--- config.mk ---
export PLATFORM = asap7
export DESIGN_NAME = tms_wb_progmem_loader
export DESIGN_NICKNAME = d
export VERILOG_FILES = /design/src/rtl/tms_loader_pkg.sv /design/src/rtl/tms_wb_progmem_loader_crc8.sv /design/src/rtl/tms_wb_progmem_loader.sv
export SDC_FILE = /design/constraint.sdc
export NUM_CORES = 1
export LEC_CHECK = 0
export BUFFER_PORTS_ARGS = -buffer_cell BUFx2_ASAP7_75t_R
export CORE_UTILIZATION = 40
export CORNER = BC
export DETAILED_ROUTE_END_ITERATION = 8
export PLACE_DENSITY = 0.85
export SYNTH_ARGS = -nofsm -noshare
export SYNTH_HDL_FRONTEND = slang
export SYNTH_HIERARCHICAL = 1
export SYNTH_MINIMUM_KEEP_SIZE = 0
export SYNTH_SLANG_ARGS = --single-unit
--- constraint.sdc ---
# times in ps, capacitances in fF
create_clock -name wb_clk_i -period 230 [get_ports wb_clk_i]
set_input_delay 23 -clock wb_clk_i [delete_from_list [all_inputs] [get_ports wb_clk_i]]
set_output_delay 23 -clock wb_clk_i [all_outputs]
set_load 1 [all_outputs]
--- src/rtl/tms_loader_pkg.sv ---
// Shared definitions for the TMS1x00 program-memory loader.
// Holds the register map offsets (word index, i.e. adr[7:2]),
// CTRL/STATUS bit positions, FSM state encoding, handoff length
// and the CRC-8 byte update used when TMS_LOADER_CRC_EN is defined.
// No ports: this is a package imported by the loader and its CRC unit.
package tms_loader_pkg;

  localparam logic [5:0] OFF_CTRL   = 6'h00;
  localparam logic [5:0] OFF_STATUS = 6'h01;
  localparam logic [5:0] OFF_ADDR   = 6'h02;
  localparam logic [5:0] OFF_DATA   = 6'h03;
  localparam logic [5:0] OFF_CRC    = 6'h04;

  localparam int CTRL_RUN       = 0;
  localparam int CTRL_TMS1100   = 1;
  localparam int STAT_RUN       = 0;
  localparam int STAT_CPU_RST_N = 1;
  localparam int STAT_WR_REJECT = 2;

  localparam logic [7:0] CRC_POLY       = 8'h07;
  localparam int         HANDOFF_CYCLES = 2;

  typedef enum logic [2:0] {
    ST_IDLE,
    ST_MEM_RD,
    ST_MEM_WAIT,
    ST_ACK,
    ST_HANDOFF
  } state_t;

  // Folds one byte into a CRC-8 (MSB first, no reflection, no final xor).
  function automatic logic [7:0] crc8_byte(input logic [7:0] crc, input logic [7:0] data);
    logic [7:0] c;
    c = crc ^ data;
    for (int i = 0; i < 8; i++) begin
      c = c[7] ? ({c[6:0], 1'b0} ^ CRC_POLY) : {c[6:0], 1'b0};
    end
    return c;
  endfunction

endpackage

--- src/rtl/tms_wb_progmem_loader_crc8.sv ---
// CRC-8 accumulator over bytes accepted into program memory.
// Only instantiated when TMS_LOADER_CRC_EN is defined.
// Ports:
//   clk, rst_n : clock and asynchronous active-low reset
//   clear      : zero the running CRC (takes priority over update)
//   update     : fold 'data' into the running CRC this cycle
//   data       : byte being written to program memory
//   crc        : current CRC value
module tms_crc8
  import tms_loader_pkg::*;
(
  input  logic       clk,
  input  logic       rst_n,
  input  logic       clear,
  input  logic       update,
  input  logic [7:0] data,
  output logic [7:0] crc
);

  logic [7:0] crc_q;

  // Running CRC register; a pointer reload restarts the checksum so the
  // firmware can checksum each block it loads from the new start address.
  always_ff @(posedge clk or negedge rst_n) begin
    if (!rst_n) begin
      crc_q <= 8'h00;
    end else if (clear) begin
      crc_q <= 8'h00;
    end else if (update) begin
      crc_q <= crc8_byte(crc_q, data);
    end
  end

  assign crc = crc_q;

endmodule

--- src/rtl/tms_wb_progmem_loader.sv ---
// Wishbone slave in front of the TMS1x00 core. While the CPU is held in
// reset the management core loads/verifies program memory through an
// auto-incrementing pointer; setting CTRL.run hands the memory port to
// the CPU and releases its reset after a short handoff delay.
// Optional build macro: TMS_LOADER_CRC_EN adds a CRC-8 of written bytes
// readable at offset 0x10 (reads 0 when the macro is undefined).
// Ports:
//   wb_clk_i, wb_rst_n      : clock, asynchronous active-low reset
//   wbs_*                   : Wishbone slave (cyc/stb/we/sel/adr/dat in,
//                             ack/dat out)
//   mem_en_o/we_o/addr_o/
//   mem_wdata_o/mem_rdata_i : program memory port (read data 1 cycle
//                             after mem_en_o)
//   cpu_addr_i, cpu_en_i    : CPU fetch request, forwarded while running
//   cpu_rst_n_o             : CPU reset, active-low
//   tms1100_o               : core variant select (CTRL bit1)
module tms_wb_progmem_loader
  import tms_loader_pkg::*;
#(
  parameter int          ADDR_W    = 11,
  parameter logic [31:0] BASE_ADDR = 32'h3000_0000
) (
  input  logic              wb_clk_i,
  input  logic              wb_rst_n,
  input  logic              wbs_cyc_i,
  input  logic              wbs_stb_i,
  input  logic              wbs_we_i,
  input  logic [3:0]        wbs_sel_i,
  input  logic [31:0]       wbs_adr_i,
  input  logic [31:0]       wbs_dat_i,
  output logic              wbs_ack_o,
  output logic [31:0]       wbs_dat_o,
  output logic              mem_en_o,
  output logic              mem_we_o,
  output logic [ADDR_W-1:0] mem_addr_o,
  output logic [7:0]        mem_wdata_o,
  input  logic [7:0]        mem_rdata_i,
  input  logic [ADDR_W-1:0] cpu_addr_i,
  input  logic              cpu_en_i,
  output logic              cpu_rst_n_o,
  output logic              tms1100_o
);

  localparam logic [ADDR_W-1:0] MASK_TMS1000 = ADDR_W'(1023);
  localparam logic [ADDR_W-1:0] MASK_TMS1100 = '1;
  localparam logic [1:0]        HANDOFF_LAST = 2'(HANDOFF_CYCLES - 1);

  state_t            state_q, state_d;
  logic              run_q, tms_q, wr_reject_q, cpu_rst_n_q, handoff_pend_q;
  logic [1:0]        hoff_cnt_q;
  logic [ADDR_W-1:0] ptr_q;
  logic [31:0]       dat_q;
  logic [31:0]       reg_rdata;
  logic [7:0]        crc_val;

  logic              hit, accept, is_data, data_rd, reg_wr;
  logic              data_wr_ok, addr_wr, handoff_done;
  logic [5:0]        offset;
  logic [ADDR_W-1:0] ptr_mask, ptr_inc;
  logic              unused_bits;

  assign hit     = wbs_cyc_i & wbs_stb_i & (wbs_adr_i[31:8] == BASE_ADDR[31:8]);
  assign offset  = wbs_adr_i[7:2];
  assign accept  = (state_q == ST_IDLE) & hit;
  assign is_data = (offset == OFF_DATA);
  assign data_rd = accept & is_data & ~wbs_we_i;
  // Writes of any kind only act when the low byte lane is selected.
  assign reg_wr     = accept & wbs_we_i & wbs_sel_i[0];
  assign data_wr_ok = reg_wr & is_data & ~run_q;
  assign addr_wr    = reg_wr & (offset == OFF_ADDR);

  // The TMS1000 has a 1 KiB program space, so the pointer wraps there
  // unless the TMS1100 variant is selected.
  assign ptr_mask = tms_q ? MASK_TMS1100 : MASK_TMS1000;
  assign ptr_inc  = (ptr_q + ADDR_W'(1)) & ptr_mask;

  assign handoff_done = (state_q == ST_HANDOFF) && (hoff_cnt_q == HANDOFF_LAST);

  assign unused_bits = &{1'b0, wbs_adr_i[1:0], wbs_sel_i[3:1], wbs_dat_i[31:ADDR_W]};

  // State register for the access sequencer.
  always_ff @(posedge wb_clk_i or negedge wb_rst_n) begin
    if (!wb_rst_n) begin
      state_q <= ST_IDLE;
    end else begin
      state_q <= state_d;
    end
  end

  // Next-state logic: only IDLE accepts a new hit, so accesses are fully
  // serialised. DATA reads take the two-cycle memory detour before ACK;
  // a run 0->1 write detours through HANDOFF after its ACK.
  always_comb begin
    state_d = state_q;
    unique case (state_q)
      ST_IDLE:     if (hit) state_d = (is_data && !wbs_we_i) ? ST_MEM_RD : ST_ACK;
      ST_MEM_RD:   state_d = ST_MEM_WAIT;
      ST_MEM_WAIT: state_d = ST_ACK;
      ST_ACK:      state_d = handoff_pend_q ? ST_HANDOFF : ST_IDLE;
      ST_HANDOFF:  if (handoff_done) state_d = ST_IDLE;
      default:     state_d = ST_IDLE;
    endcase
  end

  // Register read mux, sampled into the read-data register on accept.
  always_comb begin
    reg_rdata = '0;
    case (offset)
      OFF_CTRL: begin
        reg_rdata[CTRL_RUN]     = run_q;
        reg_rdata[CTRL_TMS1100] = tms_q;
      end
      OFF_STATUS: begin
        reg_rdata[STAT_RUN]       = run_q;
        reg_rdata[STAT_CPU_RST_N] = cpu_rst_n_q;
        reg_rdata[STAT_WR_REJECT] = wr_reject_q;
      end
      OFF_ADDR: reg_rdata[ADDR_W-1:0] = ptr_q;
      OFF_CRC:  reg_rdata[7:0]        = crc_val;
      default:  reg_rdata = '0;
    endcase
  end

  // Register file and handoff sequencing. Register side effects happen on
  // the accept edge; DATA reads advance the pointer once the byte is
  // captured. CPU reset drops on the same edge run clears but only rises
  // when the handoff delay has elapsed.
  always_ff @(posedge wb_clk_i or negedge wb_rst_n) begin
    if (!wb_rst_n) begin
      run_q          <= 1'b0;
      tms_q          <= 1'b0;
      wr_reject_q    <= 1'b0;
      cpu_rst_n_q    <= 1'b0;
      handoff_pend_q <= 1'b0;
      hoff_cnt_q     <= 2'd0;
      ptr_q          <= '0;
      dat_q          <= 32'h0;
    end else begin
      if (state_q == ST_HANDOFF) begin
        hoff_cnt_q <= hoff_cnt_q + 2'd1;
      end
      if (handoff_done) begin
        cpu_rst_n_q    <= 1'b1;
        handoff_pend_q <= 1'b0;
        hoff_cnt_q     <= 2'd0;
      end
      if (accept && !data_rd) begin
        dat_q <= wbs_we_i ? 32'h0 : reg_rdata;
      end
      if (reg_wr) begin
        case (offset)
          OFF_CTRL: begin
            run_q <= wbs_dat_i[CTRL_RUN];
            tms_q <= wbs_dat_i[CTRL_TMS1100];
            if (!run_q && wbs_dat_i[CTRL_RUN]) handoff_pend_q <= 1'b1;
            if (run_q && !wbs_dat_i[CTRL_RUN]) cpu_rst_n_q <= 1'b0;
          end
          OFF_STATUS: if (wbs_dat_i[STAT_WR_REJECT]) wr_reject_q <= 1'b0;
          OFF_ADDR:   ptr_q <= wbs_dat_i[ADDR_W-1:0] & ptr_mask;
          OFF_DATA: begin
            if (run_q) wr_reject_q <= 1'b1;
            else       ptr_q       <= ptr_inc;
          end
          default: ;
        endcase
      end
      if (state_q == ST_MEM_WAIT) begin
        dat_q <= run_q ? 32'h0 : {24'h0, mem_rdata_i};
        if (!run_q) ptr_q <= ptr_inc;
      end
    end
  end

  // Memory port ownership: the loader drives it while the CPU is held,
  // the CPU fetch port (read-only) once running. Write data is gated so
  // the bus stays quiet outside a write strobe.
  always_comb begin
    mem_en_o    = 1'b0;
    mem_we_o    = 1'b0;
    mem_addr_o  = '0;
    mem_wdata_o = 8'h00;
    if (run_q) begin
      mem_en_o   = cpu_en_i;
      mem_addr_o = cpu_addr_i;
    end else begin
      mem_en_o   = data_wr_ok | (state_q == ST_MEM_RD);
      mem_we_o   = data_wr_ok;
      mem_addr_o = ptr_q;
      if (data_wr_ok) mem_wdata_o = wbs_dat_i[7:0];
    end
  end

`ifdef TMS_LOADER_CRC_EN
  tms_crc8 u_crc8 (
    .clk    (wb_clk_i),
    .rst_n  (wb_rst_n),
    .clear  (addr_wr),
    .update (data_wr_ok),
    .data   (wbs_dat_i[7:0]),
    .crc    (crc_val)
  );
`else
  assign crc_val = 8'h00;
`endif

  assign wbs_ack_o   = (state_q == ST_ACK);
  assign wbs_dat_o   = dat_q;
  assign cpu_rst_n_o = cpu_rst_n_q;
  assign tms1100_o   = tms_q;

endmodule

==> results_dict.tcl, run 1 <==
set metrics [dict create \
    synth_ff_type "DFFASRHQNx1" \
    hold_class "in -> async" \
    finalSetupViolations 0 \
    synth_top_cell_area_share 0.322 \
    powerDensity_nw_per_um2 11300 \
    rsz0062_at_grt "false" \
    synth_top_cell_by_area "DFFASRHQNx1" \
    critPathCaptureType "output pin" \
    pwr-share-seq 0.345 \
    status "completed" \
    cts_made_buffers 5 \
    drt_wl_total_um 984 \
    syn_inst 316 \
    async_flop_share 1.00 \
    wl_per_cell_um 1.84 \
    clkPwrFrac 0.253 \
    drive_gt1_frac 0.436 \
    whs_ps 0.623 \
    grtUsageTotal 0.0868 \
    initial_utilization 0.413 \
    port_buffers 101 \
    first_global_vias 3506 \
    path_delay_family "simple AND/OR/NAND/NOR gates" \
    yosysWarnings 32 \
    net-switching-power_w 0.000199 \
    wl_m2_um 288 \
    worst_pin_slew_ps 103 \
    worstPathMaxFanout 7 \
    final_hold_viol_count 0 \
    fin_tns_setup_ps 0 \
    die_area_um2 137 \
    wl_m3_um 475 \
    worst_slew_margin_rel 0.678 \
    cpMaxStageDelayCell "DFFASRHQNx1" \
    area_growth_pct 32.0 \
    post-route-period-util 0.972 \
    dp_hpwl_um 814 \
    startpoint_type "flip-flop" \
    die_height_um 11.7 \
    grt_pass1_wl_mm 1.54 \
    slew_violations 0 \
    arrival_ps 201 \
    path_buf_inv 2 \
    cts_tree "done" \
    fin_crit_ps 224 \
    ys_seq_area_frac 0.322 \
    worstPathCellList "AND5x1 > AND5x1 > BUFx3 > AND2x2 > BUFx2" \
    r2r_slack_ps 15 \
    required_ps 207 \
    dr.first_iter.drc_count 46 \
    ys_top_cells_by_area "DFFASRHQNx1, AO21x1, AND2x2" \
    setup.worst_path.class "reg -> out" \
    clock_latency_ps 38 \
    crit_path_start "state_q[1]" \
    drv_cap 0 \
    internal-power_w 0.000362 \
    r2r_start "ptr_q[1]" \
    slowest_delay_ps 47 \
    synth-seq-cells 32 \
    p_comb_frac 0.403 \
    switching_share 0.354 \
    htree_levels 2 \
    cts_root_buf "BUFx2" \
    route.m4.wl_um 134 \
    skew_ps 3.31 \
    ios 149 \
    final_core_util 0.545 \
    gp_routability_congestion 0.618 \
    synth_cell_types 31 \
    clkTransAtPathRegs_ps 22 \
    fp-row-count 35 \
    ir_drop_v 0.00372 \
    firstDrtPassIters 4 \
    leakagePower_nw 29.9 \
    cts.sinks 32 \
    chipWidth_um 11.7 \
    drcViolationCount 0 \
    via_per_inst 6.46 \
    fmax_mhz 4470 \
    overflow 0 \
    worst_path_most_repeated_cell "AND5x1" \
    ant_nets 0 \
    num_antenna_cells 0 \
    cts_buffer_depth 2 \
    via_count 3461 \
    fillers 517 \
    synth.cell_area_um2 37.7 \
    core-area_um2 91.3 \
    syn_avg_cell_area_um2 0.119 \
    grt_max_degree 33 \
    nNetsFinal 558 \
]
what timing repair did:
item / CTS / global route
hold buffers: 1 / 0
hold endpoints to repair: 1 / 0
resized for setup: 0 / 0
endpoints found under the setup margin: 9 / 0
setup buffers: 5 / 0
synthesized netlist by cell type, types with 3 or more instances:
| cell | n |
|---|---|
| OA21x2 | 6 |
| AOI22x1 | 4 |
| AND4x1 | 3 |
| XNOR2x2 | 7 |
| AND3x1 | 5 |
| INVx1 | 35 |
| AND5x1 | 4 |
| NAND2x1 | 15 |
| OR4x1 | 8 |
| AO21x1 | 41 |
| OA211x2 | 14 |
| BUFx2 | 35 |
| OAI21x1 | 7 |
| NOR2x1 | 12 |
| DFFASRHQNx1 | 32 |
| OR3x1 | 16 |
| AOI21x1 | 11 |
| OR2x2 | 5 |
| AND2x2 | 30 |
| AO32x1 | 11 |
state kept, by name, summed over array words and instances (netlist names):
signal          flops
cpu_rst_n_o         1
handoff_pend_q      1
hoff_cnt_q          2
ptr_q              11
run_q               1
state_q             3
tms1100_o           1
wbs_dat_o          11
wr_reject_q         1
power groups by stage:
stage / logic [W] / registers [W] / clock network [W]
floorplan: 0.000153 / 0.000196 / 0
global placement: 0.000215 / 0.000202 / 0
detailed placement: 0.000218 / 0.000203 / 0
CTS: 0.000227 / 0.000194 / 0.000143
global route: 0.000238 / 0.000196 / 0.000148
finish: 0.000226 / 0.000193 / 0.000142
routing by layer:
| layer | vias to the layer above | part of all wire | global-route usage |
|---|---|---|---|
| M3 | 305 | 0.48 | 0.176 |
| M7 | - | 0 | 0 |
| M4 | 95 | 0.14 | 0.0294 |
| M1 | 1321 | - | - |
| M5 | 0 | 0.087 | 0.0456 |
| M2 | 1740 | 0.29 | 0.174 |
| M6 | 0 | 0 | 0 |
placed cells by master (no fill, tap or decap), drive strengths merged:
| cell | instances |
|---|---|
| NAND2 | 15 |
| NAND3 | 1 |
| DFFASRHQN | 32 |
| OA211 | 14 |
| OAI22 | 1 |
| AND5 | 4 |
| AOI21 | 11 |
| OAI21 | 7 |
| AO21 | 41 |
| OR3 | 18 |
| OA21 | 6 |
| OR4 | 10 |
| BUF | 136 |
| XNOR2 | 8 |
| AND3 | 5 |
| OR2 | 5 |
| OR5 | 2 |
| AOI22 | 4 |
| TIELO | 21 |
| AND4 | 3 |
| INV | 36 |
| NOR3 | 1 |
| TIEHI | 32 |
| NOR2 | 12 |
| AND2 | 30 |
| AO32 | 11 |
stage by stage:
| step | instances | area, um^2 | total power, W | setup WS [ps] |
|---|---|---|---|---|
| floorplan | 367 | 39.9 | 0.000349 | -3.85 |
| global placement | 522 | 48.4 | 0.000417 | 12.8 |
| detailed placement | 522 | 48.4 | 0.000421 | 10.9 |
| CTS | 536 | 49.8 | 0.000564 | 6.49 |
| global route | 536 | 49.8 | 0.000582 | 1.23 |
| finish | 536 | 49.8 | 0.000561 | 6.47 |
cell families after synthesis:
family / count (synthesis) / share of synthesized area
AND/OR/NAND/NOR: 106 / 0.261
AO/OA/AOI/OAI: 95 / 0.264
buffers and inverters: 73 / 0.117
flip-flops: 32 / 0.322
XOR/XNOR: 8 / 0.0344
other: 2 / 0.00232
worst paths after layout:
path / depth (start not counted) / endpoint
min in group wb_clk_i: 3 / cpu_rst_n_o
max in group asynchronous: 1 / ptr_q[0]
setup / recovery: 5 / mem_wdata_o[3]
hold reg to reg: 1 / wbs_dat_o[9]
setup reg to reg: 6 / ptr_q[10]
hold / removal: 1 / wbs_dat_o[0]
cell type report:
class                      instances  area, um^2  area share
multi-input combinational        209        21.1       0.424
timing repair buffer             129        9.91       0.199
clock inverter                     1      0.0729     0.00146
inverter                          35        1.53      0.0308
tap                               70        2.04      0.0410
tie                               53        2.32      0.0466
clock buffer                       7       0.671      0.0135
sequential                        32        12.1       0.244
Power figures use the tool's default switching activity.
==> run 2: changes to the inputs <==
--- a/config.mk
+++ b/config.mk
@@ -5,11 +5,13 @@
 export SDC_FILE = /design/constraint.sdc
 export NUM_CORES = 1
 export LEC_CHECK = 0
+export ABC_AREA = 1
 export BUFFER_PORTS_ARGS = -buffer_cell BUFx2_ASAP7_75t_R
 export CORE_UTILIZATION = 40
 export CORNER = BC
 export DETAILED_ROUTE_END_ITERATION = 8
-export PLACE_DENSITY = 0.85
+export GPL_ROUTABILITY_DRIVEN = 0
+export PLACE_DENSITY_LB_ADDON = 0.15
 export SYNTH_ARGS = -nofsm -noshare
 export SYNTH_HDL_FRONTEND = slang
 export SYNTH_HIERARCHICAL = 1
==> run 2 against run 1 <==
The run now ends with hold timing unresolved. Area after synthesis increased by 33%. Clock skew decreased by 1.2 ps. Combinational power decreased by 66%. Synthesized cell count increased by 40%. Core utilization decreased by 4.4 points. Critical path type unchanged.
==> results_dict.tcl, run 2 <==
set metrics [dict create \
    status "finished with violations" \
    violations "hold timing" \
    via_per_inst 6.00 \
    wl_per_cell_um 1.77 \
    cts.sinks 32 \
    placed_cell_area_um2 60.6 \
    pwr-share-seq 0.346 \
    rsz0062_at_grt "true" \
    ir_drop_v 0.00279 \
    postLayoutCellArea_um2 62.0 \
    clkPwrFrac 0.448 \
    final_hold_viol_count 2 \
    synth.cell_area_um2 50.2 \
    multi_input_area_um2 32.1 \
    cts_root_buf "BUFx4" \
    drt_wl_total_mm 1.18 \
    grt_pass1_wl_mm 1.88 \
    ios 149 \
    clock_latency_ps 41 \
    first_global_vias 3982 \
    area_growth_pct 23.5 \
    via_count 4001 \
    r2r_slack_ps 24 \
    ys_seq_area_frac 0.242 \
    final_cell_mix "BUFx2, NOR2x1, INVx1, NAND2x1" \
    startpoint_type "flip-flop" \
    core-area_um2 124 \
    rr_worst_depth 7 \
    cts_buffer_depth 2 \
    powerDensity_nw_per_um2 5940 \
    critPathCaptureType "output pin" \
    hold_class "in -> async" \
    initial_utilization 0.406 \
    synth.most_common_cell "NOR2x1" \
    fmax_mhz 4430 \
    drive_gt1_frac 0.347 \
    grt_max_degree 35 \
    port_buffers 101 \
    postCtsHoldBufs 0 \
    drcViolationCount 0 \
    chipWidth_um 13.2 \
    die_height_um 13.2 \
    leakagePower_nw 39.1 \
    overflow 0 \
    reg2reg_to "ptr_q[5]" \
    arrival_ps 203 \
    num_antenna_cells 0 \
    layout.cells.most_common "BUFx2" \
    grtUsageTotal 0.0841 \
    dr.first_iter.drc_count 49 \
    synth_cell_types 37 \
    final_core_util 0.501 \
    synth_top_cell_area_share 0.242 \
    finalSetupViolations 0 \
    required_ps 207 \
    p_comb_frac 0.206 \
    fp-row-count 41 \
    skew_ps 2.13 \
    yosysWarnings 32 \
    ant_nets 0 \
    post-route-period-util 0.981 \
    fin_crit_ps 226 \
    switching_share 0.327 \
    fillers 740 \
    net-switching-power_w 0.000120 \
    worst_pin_slew_ps 112 \
    worstPathMaxFanout 4 \
    whs_ps -2.00 \
    drv_cap 0 \
    synth_common_cells "NOR2x1, INVx1, NAND2x1" \
    slew_violations 0 \
    synth-seq-cells 32 \
    nNetsFinal 678 \
    die_area_um2 174 \
    worst_slew_margin_rel 0.651 \
    clkTransAtPathRegs_ps 15 \
    syn_inst 442 \
    cts_made_buffers 5 \
    firstDrtPassIters 4 \
    synth_ff_type "DFFASRHQNx1" \
    setup.worst_path.class "reg -> out" \
    synth_top_cell_by_area "DFFASRHQNx1" \
    seq_area_um2 12.1 \
    internal-power_w 0.000248 \
    r2r_start "state_q[2]" \
    dp_hpwl_um 970 \
    syn_avg_cell_area_um2 0.114 \
    async_flop_share 1.00 \
    htree_levels 2 \
    ys_top_cells_by_area "DFFASRHQNx1, NOR2x1, NAND2x1" \
    cts_tree "done" \
]
[run 2: cells by family (layout without fill, tap and decap cells)]
kind of cell           Yosys count  in the layout  share of synthesized area
flip-flops                      32             32                      0.242
AND/OR/NAND/NOR                209            209                      0.413
other                            2             53                    0.00174
buffers and inverters           97            189                      0.117
AO/OA/AOI/OAI                   97             97                      0.211
XOR/XNOR                         5              5                     0.0160
[run 2: layer usage]
metal / track usage / wire length [um] / share of wire / vias to the layer above
M1: - / - / - / 1623
M2: 0.176 / 437 / 0.37 / 2100
M3: 0.174 / 588 / 0.50 / 225
M4: 0.0350 / 115 / 0.097 / 53
M5: 0.0251 / 42 / 0.036 / 0
M6: 0 / 0 / 0 / 0
M7: 0 / 0 / 0 / -
[run 2: layout make-up]
type | instances | share of cell area
clock buffer | 7 | 0.0139
tap | 82 | 0.0386
multi-input combinational | 311 | 0.518
tie | 53 | 0.0374
inverter | 60 | 0.0459
timing repair buffer | 122 | 0.150
sequential | 32 | 0.196
[run 2: worst max-delay path, cell delays in order, from the launching register on]
cell and delay (ps):
DFFASRHQNx1 45, AND3x4 26, INVx4 7, NOR3x2 12, NAND3x2 18, INVx4 9, BUFx3 16, AND3x1 12
BUFx2 13
[run 2: through the flow]
step / setup WS, ps / TNS, ps / total power (W) / hold WS, ps / instances
finish: 4.44 / 0 / 0.000368 / -2.00 / 667
global route: -4.27 / -20.0 / 0.000381 / 2.47 / 667
CTS: 0.149 / 0 / 0.000370 / 0.692 / 665
detailed placement: 18.9 / 0 / 0.000207 / 38.8 / 655
global placement: 21.2 / 0 / 0.000206 / 38.0 / 655
floorplan: 31.6 / 0 / 0.000175 / 6.10 / 493
[run 2: worst max-delay path by stage]
stage,start,endpoint,slack [ps],cells after the start
4_1_cts,state_q[2],mem_wdata_o[5],0.1,8
6_report,state_q[0],mem_wdata_o[7],4,8
5_1_grt,state_q[0],mem_wdata_o[0],-4,8
2_1_floorplan,state_q[0],mem_wdata_o[0],32,7
3_5_place_dp,state_q[1],mem_wdata_o[2],19,8
3_3_place_gp,state_q[1],mem_wdata_o[0],21,8
[run 2: power by group through the flow]
stage | Sequential [W] | Clock, W | Combinational, W
finish | 0.000127 | 0.000165 | 0.0000759
global placement | 0.000131 | 0 | 0.0000756
floorplan | 0.000131 | 0 | 0.0000441
global route | 0.000127 | 0.000173 | 0.0000805
detailed placement | 0.000131 | 0 | 0.0000758
CTS | 0.000127 | 0.000167 | 0.0000760
[run 2: what timing repair did]
action                     4_1_cts  5_1_grt
pin swaps                        3        3
setup endpoints to repair       10        5
gates resized for setup          1        6
setup buffers                    3        2
==> run 3: changes to the inputs <==
--- a/config.mk
+++ b/config.mk
@@ -5,7 +5,6 @@
 export SDC_FILE = /design/constraint.sdc
 export NUM_CORES = 1
 export LEC_CHECK = 0
-export ABC_AREA = 1
 export BUFFER_PORTS_ARGS = -buffer_cell BUFx2_ASAP7_75t_R
 export CORE_UTILIZATION = 40
 export CORNER = BC
==> run 3 against run 2 <==
The run still ends with hold timing unresolved. Clock power fell by 12%. Wire length fell by 18%. Register-to-register slack got worse by 8 ps. Total power rose by 53%. Final cell count fell by 20%. Sequential share of layout area rose by 4.9 points. Maximum frequency rose by 1.0%. Highest routed layer unchanged. Critical path type unchanged. Non-clock buffer count rose by 5.
==> results_dict.tcl, run 3 (synthesized netlist as in run 1, its figures left out) <==
set metrics [dict create \
    area_growth_pct 31.5 \
    drcViolationCount 0 \
    rr_worst_depth 6 \
    cts_buffer_depth 2 \
    leakagePower_nw 29.7 \
    fp-row-count 35 \
    final_hold_viol_count 1 \
    post-route-period-util 0.971 \
    grtUsageTotal 0.0860 \
    finalSetupViolations 0 \
    drt_wl_total_um 968 \
    placed_cell_area_um2 48.4 \
    nNetsFinal 556 \
    ir_drop_v 0.00383 \
    worst_path_most_repeated_cell "AND5x1" \
    cpMaxStageDelayCell "DFFASRHQNx1" \
    worst_slew_margin_rel 0.673 \
    layout.cells.most_common "BUFx2" \
    ant_nets 0 \
    core-area_um2 91.3 \
    cts_tree "done" \
    slowest_delay_ps 47 \
    dr.first_iter.drc_count 52 \
    port_buffers 101 \
    cts.sinks 32 \
    critPathCaptureType "output pin" \
    worst_pin_slew_ps 105 \
    slew_violations 0 \
    startpoint_type "flip-flop" \
    firstDrtPassIters 4 \
    skew_ps 3.75 \
    drv_cap 0 \
    powerDensity_nw_per_um2 11300 \
    postLayoutCellArea_um2 49.6 \
    fin_crit_ps 223 \
    die_area_um2 137 \
    num_antenna_cells 0 \
    chipWidth_um 11.7 \
    dp_hpwl_um 795 \
    initial_utilization 0.413 \
    worstPathMaxFanout 7 \
    grt_max_degree 33 \
    clkTransAtPathRegs_ps 24 \
    fin_tns_setup_ps 0 \
    hold_class "in -> async" \
    whs_ps -0.185 \
    clock_latency_ps 38 \
    worstPathCellList "AND5x1 > AND5x1 > BUFx3 > AND2x2 > BUFx2" \
    required_ps 207 \
    via_count 3425 \
    htree_levels 2 \
    first_global_vias 3352 \
    setup.worst_path.class "reg -> out" \
    fin_cells 534 \
    ios 149 \
    arrival_ps 200 \
    cts_made_buffers 5 \
    die_height_um 11.7 \
    violations "hold timing" \
    final_cell_mix "BUFx2, AO21x1, INVx1, DFFASRHQNx1, TIEHIx1" \
    overflow 0 \
    final_core_util 0.543 \
    drive_gt1_frac 0.433 \
    via_per_inst 6.41 \
    fmax_mhz 4480 \
    grt_pass1_wl_mm 1.51 \
    status "finished with violations" \
    rsz0062_at_grt "false" \
    place_inst 522 \
    cts_resized 0 \
    wl_per_cell_um 1.81 \
    cts_root_buf "BUFx2" \
]
## run 3: cell types whose count changed in the layout (fill, tap and decap cells not counted), sizes merged, moves of 5 or more
cell   previous run  this run
AND3             23         5
AO21             32        41
AOI21            23        11
BUF             129       134
INV              60        36
NAND2            58        15
NAND3            10         1
NOR2             81        12
OA211             1        14
OAI21            17         7
OR3               2        18
OR4               2        10
XNOR2             1         8
## run 3: cell type report
| type | count | area [um^2] |
|---|---|---|
| tie | 53 | 2.32 |
| inverter | 35 | 1.53 |
| timing repair buffer | 127 | 9.68 |
| clock inverter | 1 | 0.0729 |
| tap | 70 | 2.04 |
| sequential | 32 | 12.1 |
| multi-input combinational | 209 | 21.1 |
| clock buffer | 7 | 0.714 |
| fill | 558 | 41.8 |
## run 3: per-layer routing
layer	track usage	up-vias	share of wire	routed length (um)
M7	0	-	0	0
M6	0	0	0	0
M5	0.0393	0	0.084	81
M4	0.0309	86	0.10	101
M3	0.172	241	0.46	446
M2	0.178	1782	0.35	338
M1	-	1316	-	-
## run 3: report_power, final
part	internal, W	switching [W]	total [W]
Combinational	0.000120	0.000104	0.000225
Sequential	0.000176	0.0000177	0.000193
Clock	0.0000705	0.0000740	0.000145
## run 3: critical path: cells and delay by family (launching register included)
family	cells	cell delay, ps
buf+inv	2	32
flops	1	47
simple gates	3	82
## run 3: metrics by stage
stage	setup slack [ps]	power [W]
after global routing	0.805	0.000586
after detailed placement	12.0	0.000420
after global placement	12.1	0.000418
after floorplan	-3.85	0.000349
after CTS	6.84	0.000566
final	6.72	0.000562
## run 3: final timing paths
check | slack (ps) | end | from
hold / removal | -0.2 | wbs_dat_o[5] | wb_rst_n
setup reg to reg | 16 | ptr_q[10] | ptr_q[1]
setup / recovery | 7 | mem_wdata_o[5] | state_q[1]
min in group wb_clk_i | 4 | run_q | wbs_dat_i[0]
max in group asynchronous | 208 | ptr_q[3] | wb_rst_n
hold reg to reg | 38 | cpu_rst_n_o | cpu_rst_n_o
## run 3: what timing repair did
| item | in CTS | in global routing |
|---|---|---|
| setup buffers | 3 | 0 |
| setup endpoints to repair | 9 | 0 |
| hold endpoints to repair | 1 | 0 |
| hold buffers | 1 | 0 |
